--- config.mk ---
export PLATFORM = asap7
export DESIGN_NAME = jtag_tap_driver
export DESIGN_NICKNAME = d
export VERILOG_FILES = /design/src/rtl/jtag_tap_driver.sv
export SDC_FILE = /design/constraint.sdc
export NUM_CORES = 1
export LEC_CHECK = 0
export BUFFER_PORTS_ARGS = -buffer_cell BUFx4_ASAP7_75t_R
export CORE_MARGIN = 1
export CORE_UTILIZATION = 35
export CORNER = TC
export DETAILED_ROUTE_END_ITERATION = 16
export GPL_TIMING_DRIVEN = 0
export PLACE_DENSITY = 0.5
export REMOVE_ABC_BUFFERS = 1
export SYNTH_ARGS = -nofsm -noshare
export SYNTH_HDL_FRONTEND = slang
export SYNTH_SLANG_ARGS = --single-unit
--- constraint.sdc ---
# times in ps, capacitances in fF
create_clock -name clk -period 650 [get_ports clk]
set_input_delay 0 -clock clk [delete_from_list [all_inputs] [get_ports clk]]
set_output_delay 0 -clock clk [all_outputs]
set_load 1 [all_outputs]
--- src/rtl/jtag_tap_driver.sv ---
// Host-side JTAG master: turns reset / IR scan / DR scan / run-idle commands into
// tck/tms/tdi waveforms, captures tdo and mirrors the target TAP state.
`timescale 1ns/1ps
`ifndef TAP_STATE_WIDTH
`define TAP_STATE_WIDTH 4
`endif

module jtag_tap_driver #(
    parameter int TCK_DIV = 2,
    parameter int MAX_LEN = 32,
    parameter int LEN_W   = 6
) (
    input  logic                        clk,
    input  logic                        reset,
    input  logic                        cmd_valid,
    output logic                        cmd_ready,
    input  logic [1:0]                  cmd_op,
    input  logic [LEN_W-1:0]            cmd_len,
    input  logic [MAX_LEN-1:0]          cmd_data,
    output logic                        rsp_valid,
    output logic [MAX_LEN-1:0]          rsp_data,
    output logic                        tck,
    output logic                        tms,
    output logic                        tdi,
    input  logic                        tdo,
    output logic [`TAP_STATE_WIDTH-1:0] tap_state
);

    localparam int TW    = `TAP_STATE_WIDTH;
    localparam int DIV_W = (TCK_DIV > 1) ? $clog2(TCK_DIV) : 1;

    localparam logic [TW-1:0] TAP_TEST_LOGIG_RESET = TW'(0);
    localparam logic [TW-1:0] TAP_RUN_TEST_IDLE    = TW'(1);
    localparam logic [TW-1:0] TAP_SELECT_DR        = TW'(2);
    localparam logic [TW-1:0] TAP_CAPTURE_DR       = TW'(3);
    localparam logic [TW-1:0] TAP_SHIFT_DR         = TW'(4);
    localparam logic [TW-1:0] TAP_EXIT1_DR         = TW'(5);
    localparam logic [TW-1:0] TAP_PAUSE_DR         = TW'(6);
    localparam logic [TW-1:0] TAP_EXIT2_DR         = TW'(7);
    localparam logic [TW-1:0] TAP_UPDATE_DR        = TW'(8);
    localparam logic [TW-1:0] TAP_SELECT_IR        = TW'(9);
    localparam logic [TW-1:0] TAP_CAPTURE_IR       = TW'(10);
    localparam logic [TW-1:0] TAP_SHIFT_IR         = TW'(11);
    localparam logic [TW-1:0] TAP_EXIT1_IR         = TW'(12);
    localparam logic [TW-1:0] TAP_PAUSE_IR         = TW'(13);
    localparam logic [TW-1:0] TAP_EXIT2_IR         = TW'(14);
    localparam logic [TW-1:0] TAP_UPDATE_IR        = TW'(15);

    typedef enum logic [2:0] {
        S_IDLE, S_PREFIX, S_SHIFT, S_SUFFIX, S_RUN, S_DONE
    } state_t;

    function automatic logic [TW-1:0] tap_next(input logic [TW-1:0] s, input logic m);
        case (s)
            TAP_TEST_LOGIG_RESET: tap_next = m ? TAP_TEST_LOGIG_RESET : TAP_RUN_TEST_IDLE;
            TAP_RUN_TEST_IDLE:    tap_next = m ? TAP_SELECT_DR  : TAP_RUN_TEST_IDLE;
            TAP_SELECT_DR:        tap_next = m ? TAP_SELECT_IR  : TAP_CAPTURE_DR;
            TAP_CAPTURE_DR:       tap_next = m ? TAP_EXIT1_DR   : TAP_SHIFT_DR;
            TAP_SHIFT_DR:         tap_next = m ? TAP_EXIT1_DR   : TAP_SHIFT_DR;
            TAP_EXIT1_DR:         tap_next = m ? TAP_UPDATE_DR  : TAP_PAUSE_DR;
            TAP_PAUSE_DR:         tap_next = m ? TAP_EXIT2_DR   : TAP_PAUSE_DR;
            TAP_EXIT2_DR:         tap_next = m ? TAP_UPDATE_DR  : TAP_SHIFT_DR;
            TAP_UPDATE_DR:        tap_next = m ? TAP_SELECT_DR  : TAP_RUN_TEST_IDLE;
            TAP_SELECT_IR:        tap_next = m ? TAP_TEST_LOGIG_RESET : TAP_CAPTURE_IR;
            TAP_CAPTURE_IR:       tap_next = m ? TAP_EXIT1_IR   : TAP_SHIFT_IR;
            TAP_SHIFT_IR:         tap_next = m ? TAP_EXIT1_IR   : TAP_SHIFT_IR;
            TAP_EXIT1_IR:         tap_next = m ? TAP_UPDATE_IR  : TAP_PAUSE_IR;
            TAP_PAUSE_IR:         tap_next = m ? TAP_EXIT2_IR   : TAP_PAUSE_IR;
            TAP_EXIT2_IR:         tap_next = m ? TAP_UPDATE_IR  : TAP_SHIFT_IR;
            TAP_UPDATE_IR:        tap_next = m ? TAP_SELECT_DR  : TAP_RUN_TEST_IDLE;
            default:              tap_next = TAP_TEST_LOGIG_RESET;
        endcase
    endfunction

    state_t               state;
    logic [DIV_W-1:0]     div;
    logic [5:0]           pre_seq;
    logic [2:0]           pre_left;
    logic [LEN_W-1:0]     sh_left;
    logic [1:0]           suf_left;
    logic [LEN_W-1:0]     run_left;
    logic [MAX_LEN-1:0]   data_q;
    logic [MAX_LEN-1:0]   cap;
    logic [LEN_W-1:0]     sh_idx;

    logic                 accept, active, edge_due, rise, fall, launch;
    logic [LEN_W-1:0]     len_c;
    logic [5:0]           f_seq, src_seq, l_seq;
    logic [2:0]           f_pre, src_pre, l_pre;
    logic [LEN_W-1:0]     f_sh, src_sh, l_sh;
    logic [1:0]           f_suf, src_suf, l_suf;
    logic [LEN_W-1:0]     f_run, src_run, l_run;
    logic [MAX_LEN-1:0]   src_data, l_data;
    state_t               l_state;
    logic                 l_tms, l_tdi;

    always_comb begin
        accept   = (state == S_IDLE) && cmd_valid;
        active   = (state == S_PREFIX) || (state == S_SHIFT) ||
                   (state == S_SUFFIX) || (state == S_RUN);
        edge_due = active && (div == DIV_W'(TCK_DIV - 1));
        rise     = edge_due && !tck;
        fall     = edge_due && tck;
        launch   = accept || fall;
    end

    // Work plan for a freshly accepted command; prefix tms bits are stored LSB first.
    always_comb begin
        len_c = (cmd_len > LEN_W'(MAX_LEN)) ? LEN_W'(MAX_LEN) : cmd_len;
        f_seq = '0;
        f_pre = '0;
        f_sh  = '0;
        f_suf = '0;
        f_run = '0;
        case (cmd_op)
            2'b00: begin
                f_seq = 6'b011111;
                f_pre = 3'd6;
            end
            2'b01: begin
                f_seq = {2'b00, (len_c == '0) ? 4'b1011 : 4'b0011};
                f_pre = 3'd4;
                f_sh  = len_c;
                f_suf = 2'd2;
            end
            2'b10: begin
                f_seq = {3'b000, (len_c == '0) ? 3'b101 : 3'b001};
                f_pre = 3'd3;
                f_sh  = len_c;
                f_suf = 2'd2;
            end
            default: f_run = len_c;
        endcase
        if (cmd_op != 2'b00 && tap_state == TAP_TEST_LOGIG_RESET) begin
            f_seq = {f_seq[4:0], 1'b0};
            f_pre = f_pre + 3'd1;
        end
    end

    // Pick the next tck period from the remaining work and consume it.
    always_comb begin
        src_seq  = accept ? f_seq    : pre_seq;
        src_pre  = accept ? f_pre    : pre_left;
        src_sh   = accept ? f_sh     : sh_left;
        src_suf  = accept ? f_suf    : suf_left;
        src_run  = accept ? f_run    : run_left;
        src_data = accept ? cmd_data : data_q;
        l_state  = S_DONE;
        l_tms    = tms;
        l_tdi    = 1'b0;
        l_seq    = src_seq;
        l_pre    = src_pre;
        l_sh     = src_sh;
        l_suf    = src_suf;
        l_run    = src_run;
        l_data   = src_data;
        if (src_pre != 3'd0) begin
            l_state = S_PREFIX;
            l_tms   = src_seq[0];
            l_seq   = src_seq >> 1;
            l_pre   = src_pre - 3'd1;
        end else if (src_sh != '0) begin
            l_state = S_SHIFT;
            l_tms   = (src_sh == LEN_W'(1));
            l_tdi   = src_data[0];
            l_data  = src_data >> 1;
            l_sh    = src_sh - LEN_W'(1);
        end else if (src_suf != 2'd0) begin
            l_state = S_SUFFIX;
            l_tms   = (src_suf == 2'd2);
            l_suf   = src_suf - 2'd1;
        end else if (src_run != '0) begin
            l_state = S_RUN;
            l_tms   = 1'b0;
            l_run   = src_run - LEN_W'(1);
        end
    end

    always_ff @(posedge clk or posedge reset) begin
        if (reset) begin
            state     <= S_IDLE;
            div       <= '0;
            tck       <= 1'b0;
            tms       <= 1'b1;
            tdi       <= 1'b0;
            cmd_ready <= 1'b1;
            rsp_valid <= 1'b0;
            rsp_data  <= '0;
            tap_state <= TAP_TEST_LOGIG_RESET;
            pre_seq   <= '0;
            pre_left  <= '0;
            sh_left   <= '0;
            suf_left  <= '0;
            run_left  <= '0;
        end else begin
            rsp_valid <= 1'b0;
            if (active)
                div <= edge_due ? '0 : div + DIV_W'(1);
            if (rise) begin
                tck       <= 1'b1;
                tap_state <= tap_next(tap_state, tms);
            end
            if (launch) begin
                tck       <= 1'b0;
                tms       <= l_tms;
                tdi       <= l_tdi;
                state     <= l_state;
                cmd_ready <= 1'b0;
                pre_seq   <= l_seq;
                pre_left  <= l_pre;
                sh_left   <= l_sh;
                suf_left  <= l_suf;
                run_left  <= l_run;
                if (l_state == S_DONE) begin
                    rsp_valid <= 1'b1;
                    rsp_data  <= accept ? '0 : cap;
                end
            end
            if (state == S_DONE) begin
                state     <= S_IDLE;
                cmd_ready <= 1'b1;
            end
        end
    end

    // Shift data and capture register: cleared per command, no reset needed.
    always_ff @(posedge clk) begin
        if (launch)
            data_q <= l_data;
        if (accept) begin
            cap    <= '0;
            sh_idx <= '0;
        end else if (rise && state == S_SHIFT) begin
            cap    <= cap | ({{(MAX_LEN-1){1'b0}}, tdo} << sh_idx);
            sh_idx <= sh_idx + LEN_W'(1);
        end
    end

endmodule

**After elaboration in Yosys (flattened, before gate mapping)**

Cells that the tools add are included.

- Output and inout bits: 41
- Register bits after elaboration: 138
- Word-level logic and storage cells: 144
- Input bits: 44

- Shifts and indexed selects: 1
- Bitwise gates (word level): 1
- Reduce and logical (&&, ||, !) cells: 30
- Equal/unequal tests: 25
- Add/subtract/negate cells: 7
- Multiplexer cells: 62
- Magnitude comparators: 1

Operators by type and width:

| kind | count |
|---|---|
| 32-bit two-way mux | 4 |
| 6-bit two-way mux | 14 |
| 4-bit case mux with 12 select lines | 1 |
| 3-bit two-way mux | 11 |
| 4-bit == test, second input constant | 8 |
| 32-bit OR | 1 |
| 1-bit by 6-bit << shifter with 32-bit output | 1 |
| 4-bit two-way mux | 5 |
| 1-bit two-way mux | 17 |
| 4-bit by 3-bit == test with 1-bit output, second input constant | 4 |
| 2-bit two-way mux | 8 |
| 5-bit case mux with 3 select lines | 1 |
| 6-bit nonzero test | 2 |
| 6-bit by 1-bit subtractor with 6-bit output, second input constant | 2 |
| 3-bit == test, second input constant | 3 |
| 3-bit case mux with 3 select lines | 1 |
| 4-bit by 2-bit == test with 1-bit output, second input constant | 2 |
| 2-bit nonzero test | 4 |
| 6-bit by 1-bit adder with 6-bit output, second input constant | 1 |
| 3-bit by 2-bit == test with 1-bit output, second input constant | 2 |
| 6-bit by 1-bit == test with 1-bit output, second input constant | 1 |
| 6-bit > comparator, second input constant | 1 |
| 1-bit logical AND | 6 |
| 6-bit logical NOT | 1 |
| 18 further kinds | 26 |

**Depth between registers and ports, before layout**

Gate-level depths: netlist of the first run.

- Depth in word-level cells: 12
- Mapped depth: 13
- Depth with buffers taken out: 9

**Worst setup path after synthesis of the first run**

Ideal clock, no wire load.

- Path type: flip-flop to flip-flop
- From: register state[2]
- To: register rsp_data[10]
- Buffers on the path: 3
- Arrival time: 380.8 ps
- Required time: 631.2 ps
- Path slack: 250.4 ps
- Setup time: 18.8 ps
- Cell stages (with the launch flop): 12
- Clock period less this slack: 399.6 ps
- Cell sequence: DFFASRHQNx1 > AND4x2 > BUFx6f > OA211x2 > OA222x2 > AND4x1 > BUFx6f > AND3x2 > NAND2x2 > INVx6 > BUFx4f > OA21x2

- Word-level cells in the longest chain between the ends: 10
- Elaborated cells between the ends (all ways): 27
- Classes of those cells: eq/ne (5); mux (9); reduce/logical (13)

RTL lines:

| element | RTL line | text |
|---|---|---|
| start, declared | 75 | `state_t state;` |
| start signal, assigned | 207 | `state <= l_state;` |
| 3-bit logical NOT | 98 | `accept = (state == S_IDLE) && cmd_valid;` |
| 1-bit logical AND | 98 |  |
| 6-bit two-way mux | 146 | `src_run = accept ? f_run : run_left;` |
| 6-bit nonzero test | 172 | `end else if (src_run != '0) begin` |
| 1-bit two-way mux | 172 |  |
| 3-bit two-way mux | 168 | `end else if (src_suf != 2'd0) begin` |
| 3-bit two-way mux | 162 | `end else if (src_sh != '0) begin` |
| 3-bit two-way mux | 157 | `if (src_pre != 3'd0) begin` |
| 3-bit == test | 214 | `if (l_state == S_DONE) begin` |
| 2-bit AND reduction (no source line) | n/a |  |
| end signal, assigned | 216 | `rsp_data <= accept ? '0 : cap;` |
| end, declared | 21 | `output logic [MAX_LEN-1:0] rsp_data,` |

Parallel ways exist; a longest one is shown, timed or not.
A chain may end at the register's enable or synchronous reset.

**Worst setup path in the final report of the first run**

- From: register state[2]
- To: register rsp_data[14]

The elaborated chain is that of the path after synthesis.

==> results.txt, run 1 <==
synth top area cells = DFFASRHQNx1 24%, DFFHQNx1 19%, INVx1 5.5%, OR3x1 5.4%, AO21x1 5.0%
I/O pins = 85
Synth Register Bits = 138
Clk Latency, worst-skew pair = 87 ps
post-synthesis adder-cell area fraction = 0%
global-route wire length before repair = 3.712 mm
Initial Utilization = 35.32%
DR WL M3 = 1.072 mm
Rows = 65
Resize count post-CTS = 0
total power = 494.0 µW
largest family of logic cells by synthesized area = compound AO/OA/AOI/OAI gates
CTS clock-pin slew for the worst setup and hold paths = 16 ps
Die X = 19.69 µm
CTS tree = done
Max VDD drop = 0.001333 V
Power Density = 3771 nW/µm²
reg2reg start = state[2]
Sw Share = 26.04%
gr usage total = 7.407%
total leakage power = 0.1340 µW
most frequent cell after synthesis = INVx1
die area = 387.5 µm²
Async S/R FF share, synth = 49.28%
CP max-delay cell = DFFASRHQNx1
Die Height = 19.69 µm
first-pass iteration count of the detailed router = 4
Pint = 365.2 µW
Worst Hold Class = in2reg
critical path, cell by cell = AND4x2 -> BUFx12 -> BUFx12f -> NOR2x1 -> OA222x2 -> AND4x1 -> AND3x2 -> NAND2x2 -> INVx6 -> OA21x2
Fin. Hold Viols = 0
post-route antenna net violation count = 0
Final period util = 88.04%
GR Overflow Total = 0
Flop pwr share = 40.4%
worst-margin pin slew = 165.6 ps
sequential fraction of the synthesis area = 42.19%
PortBufs = 84
Synth Flop Type = DFFHQNx1
CTS buffer count = 17
r2r setup slk = 78 ps
NetSw = 128.6 µW
Syn Area/Cell = 0.1302 µm²
Netlist cell types = 42
Final Setup Violations = 0
Post-Syn Instances = 841
run status = finished, final reports clean
DRC viols = 0
startpoint types = flip-flop
yosys warns = 1
Critical Path AT = 637 ps
count of pins over their slew limit = 0
share of cells above drive strength 1 = 33.40%
CTS Buffer Depth = 2
CTS sink cnt = 138
clk_skew = 7.249 ps
post-synthesis compound-gate area fraction = 28.72%
max-cap viol count = 0
Util after Layout = 42.27%
drt initial violations = 219
Worst EP required = 715 ps
Hold Path Depth = 5
worst r2r dst = rsp_data[14]
Final nets = 1034
Syn Std Cell Area = 109.5 µm²
CTS root buf = BUFx4
Routability Congestion = 0.5345
number of global-route vias before repair = 7275
Slew HR = 48.26%
wire length on M2 = 1.073 mm
post-synth top area share = 23.55%
Min-Delay Endpoint = sh_left[1]
Comb pwr share = 4.5%
Layout area overhead = 19.66%
n_diodes = 0
Wirelength per Cell = 2.063 µm
Peak Freq = 1747 MHz
Worst setup EP type = flip-flop
largest net degree at the start of global routing = 77
hold_sp = cmd_len[1]
WL M4 = 129 µm
CP peak stage delay = 78 ps
Vias = 8003
htree depth = 4
R2R depth = 10
area leader, netlist = DFFASRHQNx1
final WL = 2.337 mm
crit path kind = reg2reg
simple-gate share of the synthesized area = 16.88%
XOR/XNOR share of the synthesized area = 1.319%
RSZ-0062 raised after global routing = no
Post-DP HPWL = 1.534 mm
core footprint = 309.9 µm²
drt via density = 7.064
commonest cells in the netlist = 138 x INVx1, 70 x DFFHQNx1, 68 x DFFASRHQNx1, 68 x OR3x1, 63 x AO21x1
clock power share = 55.1%
Max FO, Critical Path = 63
min Tclk post-route = 572.3 ps
## power groups by stage
stage | Sequential, µW | Clock (µW) | Combinational [µW]
finish | 200 | 272 | 22.3
global route | 199 | 285 | 23.6
CTS | 200 | 277 | 22.3
detailed placement | 206 | 0 | 19.8
global placement | 206 | 0 | 18.5
floorplan | 206 | 0 | 8.65
## state kept, by name, indices dropped and copies added (netlist names)
register / count
sh_idx: 6
pre_seq: 6
suf_left: 2
pre_left: 3
cmd_ready: 1
run_left: 6
div: 1
rsp_data: 32
state: 3
tms: 1
cap: 32
tck: 1
sh_left: 6
tdi: 1
rsp_valid: 1
data_q: 32
tap_state: 4
## metrics by stage
step                TNS [ps]  instances  worst slack (ps)  hold WS [ps]  area, µm²
detailed placement         0       1072             105.8         33.59      122.2
floorplan              -2567        843            -86.64         14.03      106.7
global route               0       1133             65.37         2.098      131.0
global placement      -21019       1057            -309.8         39.95      119.0
finish                     0       1133             77.71         6.152      131.0
CTS                        0       1131             101.7         2.365      130.4
## repair_timing
item,in CTS,in global routing
setup buffers,0,0
hold buffers,27,0
endpoints found under the hold margin,118,0
## placed cells by master, fill, tap and decap left out, types with 7 or more instances in the layout
master       instances
AO32x1              40
OA211x2             46
BUFx2               27
OAI21x1             39
NOR2x1               9
AND4x1              12
AOI21x1             16
DFFASRHQNx1         68
AO21x1              63
OR4x1                7
BUFx10              19
BUFx4               85
OR3x1               68
AND2x2              47
OA21x2              54
TIEHIx1             68
INVx1              137
DFFHQNx1            70
NAND2x1             24
BUFx6f               7
AND3x1              24
## cell type report
class	instances	area [µm²]
fill	1622	178.9
multi-input combinational	498	51.35
sequential	138	46.19
timing repair buffer	128	14.24
inverter	139	6.167
clock buffer	20	4.447
tap	130	3.791
tie	68	2.974
clock inverter	12	1.823
## worst max-delay path by stage
stage / slack (ps) / start / cells after the start / endpoint
3_5_place_dp: 106 / state[2] / 10 / rsp_data[2]
3_3_place_gp: -310 / state[2] / 7 / rsp_data[15]
2_1_floorplan: -87 / state[2] / 7 / rsp_data[15]
4_1_cts: 102 / state[2] / 10 / rsp_data[14]
6_report: 78 / state[2] / 10 / rsp_data[14]
5_1_grt: 65 / state[2] / 10 / rsp_data[2]
## cell families (layout without fill, tap and decap cells)
logic type / Yosys count / after routing
compound gates: 285 / 285
xor+xnor: 9 / 9
simple gates: 204 / 204
other cells: 1 / 68
buf+inv: 204 / 299
flops: 138 / 138
## per-layer routing
| layer | share of wire [%] | vias to the layer above | track usage [%] |
|---|---|---|---|
| M7 | 0 | - | 0 |
| M5 | 2.6 | 0 | 1.796 |
| M4 | 5.5 | 65 | 1.931 |
| M1 | - | 3145 | - |
| M2 | 46 | 4487 | 18.68 |
| M3 | 46 | 306 | 13.86 |
| M6 | 0 | 0 | 0 |
## worst max-delay path, delay by kind of cell, from the launching register on
family / cells / cell delay, ps
flops: 1 / 78
simple gates: 5 / 217
compound gates: 2 / 97
buf+inv: 3 / 104
(Power assumes the default switching activity.)
==> run 2, diff against run 1 <==
--- a/config.mk
+++ b/config.mk
@@ -11,7 +11,7 @@
 export CORNER = TC
 export DETAILED_ROUTE_END_ITERATION = 16
 export GPL_TIMING_DRIVEN = 0
-export PLACE_DENSITY = 0.5
+export PLACE_DENSITY = 0.52
 export REMOVE_ABC_BUFFERS = 1
 export SYNTH_ARGS = -nofsm -noshare
 export SYNTH_HDL_FRONTEND = slang
==> constraint.sdc (replaced) <==
# times in ps, capacitances in fF
create_clock -name clk -period 480 [get_ports clk]
set_input_delay 0 -clock clk [delete_from_list [all_inputs] [get_ports clk]]
set_output_delay 0 -clock clk [all_outputs]
set_load 1 [all_outputs]
==> results.txt, run 2 (synthesis gave the netlist of run 1 again) <==
GR Overflow Total = 0
n_diodes = 0
Util after Layout = 42.51%
CTS clock-pin slew for the worst setup and hold paths = 16 ps
Worst setup EP type = flip-flop
Worst EP required = 552 ps
first-pass iteration count of the detailed router = 4
Max VDD drop = 0.002058 V
Clk Latency, worst-skew pair = 85 ps
CTS Buffer Depth = 2
CTS tree = done
max-cap viol count = 0
drt initial violations = 157
Worst Hold Class = in2reg
Slew HR = 51.68%
gr usage total = 7.496%
R2R depth = 10
run status = finished, final reports clean
Vias = 8057
worst-margin pin slew = 154.6 ps
count of pins over their slew limit = 0
Max FO, Critical Path = 32
Power Density = 5056 nW/µm²
final hold slack = 4.161 ps
CTS sink cnt = 138
CTS root buf = BUFx4
largest net degree at the start of global routing = 77
min Tclk post-route = 465.9 ps
Layout area overhead = 20.35%
most frequent cells in the layout = 137 x INVx1, 85 x BUFx4, 70 x DFFHQNx1
Fin. Hold Viols = 0
startpoint types = flip-flop
die area = 387.5 µm²
Wirelength per Cell = 2.066 µm
post-route antenna net violation count = 0
Critical Path AT = 538 ps
crit path kind = reg2reg
DRC viols = 0
final WL = 2.362 mm
Final period util = 97.06%
Die Height = 19.69 µm
total leakage power = 0.1371 µW
core footprint = 309.9 µm²
clk_skew = 5.321 ps
Routability Congestion = 0.5314
Largest regs = cap: 32 flops, data_q: 32 flops, rsp_data: 32 flops
CTS buffer count = 17
share of cells above drive strength 1 = 34.35%
Rows = 65
drt via density = 7.049
htree depth = 4
PortBufs = 84
I/O pins = 85
Initial Utilization = 35.32%
most common cell after layout, fill and taps aside = INVx1
Hold Path Depth = 5
Die X = 19.69 µm
Final nets = 1044
Final Setup Violations = 0
Post-DP HPWL = 1.539 mm
Peak Freq = 2146 MHz
number of global-route vias before repair = 7401
global-route wire length before repair = 3.732 mm
run 2: path summary, 6_finish.rpt:
kind                             start            to  slack, ps
max                           state[2]     data_q[0]         14
min                         cmd_len[1]    sh_left[1]          4
max reg2reg                   state[2]     data_q[0]         14
min reg2reg                run_left[4]   run_left[4]         57
max in group asynchronous        reset    pre_seq[2]        407
min in group asynchronous        reset  rsp_data[10]         17
run 2: repair_timing:
action                     4_1_cts  5_1_grt
resized for setup                8        2
pin swaps                        3        2
setup endpoints to repair       34       26
setup buffers                    5        3
cloned                           2        0
hold endpoints to repair       119        0
hold buffers                    27        0
run 2: stage by stage:
step	TNS [ps]	instances	area, µm²	total power (µW)	worst slack [ps]
final	0	1143	131.7	666.1	14.11
after global routing	-0.3457	1143	131.7	683.8	-0.3457
after CTS	0	1138	130.8	672.0	0.6421
after detailed placement	-2307	1072	122.2	305.1	-75.55
after global placement	-38360	1057	119.0	303.4	-483.5
after floorplan	-17208	843	106.7	290.1	-256.6
run 2: per-layer routing:
layer	GRT usage, %	vias up	part of all wire (%)	routed length (µm)
M2	18.66	4471	45	1066
M6	0	0	0	0
M7	0	-	0	0
M3	13.86	352	46	1085
M4	1.891	69	6.0	141
M5	2.366	0	2.9	69
M1	-	3165	-	-
run 2: where the power goes:
part | leakage (µW) | switching (µW) | internal (µW)
combinational | 0.103 | 15.2 | 14.9
sequential | 0.0255 | 0.770 | 270
clock | 0.00815 | 151 | 215
run 2: area by class of cell:
type                            instances  area [µm²]
Multi-Input combinational cell        498       51.44
Tie cell                               68       2.974
Fill cell                            1628       178.2
Timing Repair Buffer                  136       15.06
Tap cell                              130       3.791
Inverter                              139       6.240
Clock inverter                          9       1.064
Clock buffer                           23       4.739
Timing Repair inverter                  2      0.2479
Sequential cell                       138       46.19
run 2: critical path, cell delays in order, from the launching register on:
cell and delay [ps]:
DFFASRHQNx1 61, BUFx3 26, AND4x2 43, BUFx12f 25, AND3x1 55, AO22x1 43, OA31x2 82, AND2x2 41
AO221x1 25, BUFx2 18, BUFx2 16
==> run 3, diff against run 2 <==
--- a/config.mk
+++ b/config.mk
@@ -13,6 +13,7 @@
 export GPL_TIMING_DRIVEN = 0
 export PLACE_DENSITY = 0.52
 export REMOVE_ABC_BUFFERS = 1
+export SETUP_SLACK_MARGIN = 50.0
 export SYNTH_ARGS = -nofsm -noshare
 export SYNTH_HDL_FRONTEND = slang
 export SYNTH_SLANG_ARGS = --single-unit
==> results.txt, run 3 (synthesis gave the netlist of run 1 again) <==
Pint = 499.8 µW
CTS Buffer Depth = 2
I/O pins = 85
# fillers = 1652
Placement Cell Area = 122.2 µm²
Max VDD drop = 0.001905 V
Min-Delay Endpoint = sh_left[3]
Power Density = 4993 nW/µm²
hold_sp = cmd_len[3]
final WL = 2.463 mm
worst-margin pin slew = 153.2 ps
setup TNS = 0 ps
M3 GRT Util = 14.44%
r2r setup slk = 62 ps
Worst setup EP type = flip-flop
most frequent cells in the layout = 136 x INVx1, 86 x BUFx4, 70 x DFFHQNx1
Max FO, Critical Path = 23
Peak Freq = 2390 MHz
Flop pwr share = 40.6%
Post-DP HPWL = 1.539 mm
share of cells above drive strength 1 = 35.60%
startpoint types = flip-flop
Vias = 8214
Largest regs = cap: 32 flops, data_q: 32 flops, rsp_data: 32 flops
clock power share = 54.8%
min Tclk post-route = 418.5 ps
Sw Share = 25.00%
number of global-route vias before repair = 7507
global-route wire length before repair = 3.823 mm
Clk Latency, worst-skew pair = 86 ps
CTS root buf = BUFx4
R2R depth = 14
post-route antenna net violation count = 0
RSZ-0062 raised after global routing = no
clk_skew = 5.549 ps
Die X = 19.69 µm
die area = 387.5 µm²
count of pins over their slew limit = 0
Routability Congestion = 0.5314
Worst EP required = 546 ps
n_diodes = 0
Final Setup Violations = 0
drt via density = 7.093
Worst Hold Class = in2reg
DRC viols = 0
routing usage on M4 = 1.891%
wire length on M2 = 1.109 mm
Setup WS pre-CTS = -75.55 ps
Die Height = 19.69 µm
most common cell after layout, fill and taps aside = INVx1
reg2reg start = state[2]
DR WL M3 = 1.124 mm
Initial Utilization = 35.32%
CTS clock-pin slew for the worst setup and hold paths = 16 ps
Fin. Hold Viols = 0
Comb pwr share = 4.6%
Wirelength per Cell = 2.127 µm
PortBufs = 84
core footprint = 309.9 µm²
crit path kind = reg2reg
Slew HR = 52.13%
Hold Path Depth = 5
WL M4 = 158 µm
total leakage power = 0.1404 µW
max-cap viol count = 0
Final period util = 87.18%
largest net degree at the start of global routing = 77
worst r2r dst = rsp_data[15]
GR Overflow Total = 0
final hold slack = 5.763 ps
NetSw = 166.6 µW
gr usage total = 7.712%
first-pass iteration count of the detailed router = 4
Rows = 65
drt initial violations = 151
GRT Max-Usage Layer = M2
setup slack after layout = 61.52 ps
CTS buffer count = 17
M2 usage = 19.11%
CTS tree = done
Final nets = 1059
htree depth = 4
Layout area overhead = 21.94%
CTS sink cnt = 138
run status = finished, final reports clean
Critical Path AT = 484 ps
Design Area, Final = 133.5 µm²
==> run 3: power by group through the flow <==
stage	sequential (µW)	clock (µW)	combinational (µW)
final	270	365	30.8
after detailed placement	278	0	26.6
after floorplan	278	0	11.7
after global placement	279	0	24.8
after global routing	270	382	32.5
after CTS	270	371	30.5
==> run 3: cell type report <==
cell class / instances / area, µm² / area share, %
multi-input cells: 499 / 51.92 / 38.90
flip-flops and latches: 138 / 46.19 / 34.60
repair buffers: 147 / 15.99 / 11.98
inverters: 139 / 6.255 / 4.686
clock buffers: 23 / 4.739 / 3.550
well taps: 130 / 3.791 / 2.840
tie cells: 68 / 2.974 / 2.228
clock inverters: 9 / 1.064 / 0.7974
repair inverters: 5 / 0.5540 / 0.4151
==> run 3: how the worst max path moves through the flow <==
stage,start,end,cells after the start
detailed placement,state[2],rsp_data[30],11
floorplan,state[2],rsp_data[15],7
global placement,state[2],rsp_data[31],7
global route,state[0],rsp_data[31],13
CTS,state[2],rsp_data[15],14
finish,state[2],rsp_data[15],14
==> run 3: through the flow <==
stage	total power (µW)	util, %	instances
finish	666.5	43.07	1158
global route	684.3	43.07	1158
CTS	672.4	42.80	1153
detailed placement	305.1	39.44	1072
global placement	303.4	38.41	1057
floorplan	290.1	-	843
==> run 3: what timing repair did <==
item | CTS | global route
endpoints found under the setup margin | 80 | 59
hold endpoints to repair | 119 | 0
resized for setup | 19 | 4
cloned | 7 | 1
setup buffers | 14 | 4
hold buffers | 28 | 0
pin swaps | 6 | 4
==> run 3: layer usage <==
metal  part of all wire (%)  vias to the layer above
M7                        0                        -
M6                        0                        0
M5                      2.8                        0
M4                      6.4                       72
M3                       46                      375
M2                       45                     4569
M1                        -                     3198
==> run 3: worst max-delay path, stage by stage, from the launching register on <==
cell         delay, ps
DFFASRHQNx1         60
BUFx3               22
AND4x2              39
BUFx12f             22
BUFx16f             21
BUFx16f             23
AO21x1              19
AND2x2              24
AND4x2              40
AND3x4              30
NAND2x2             14
BUFx6f              24
INVx11              11
AND3x1              25
AO21x2              16
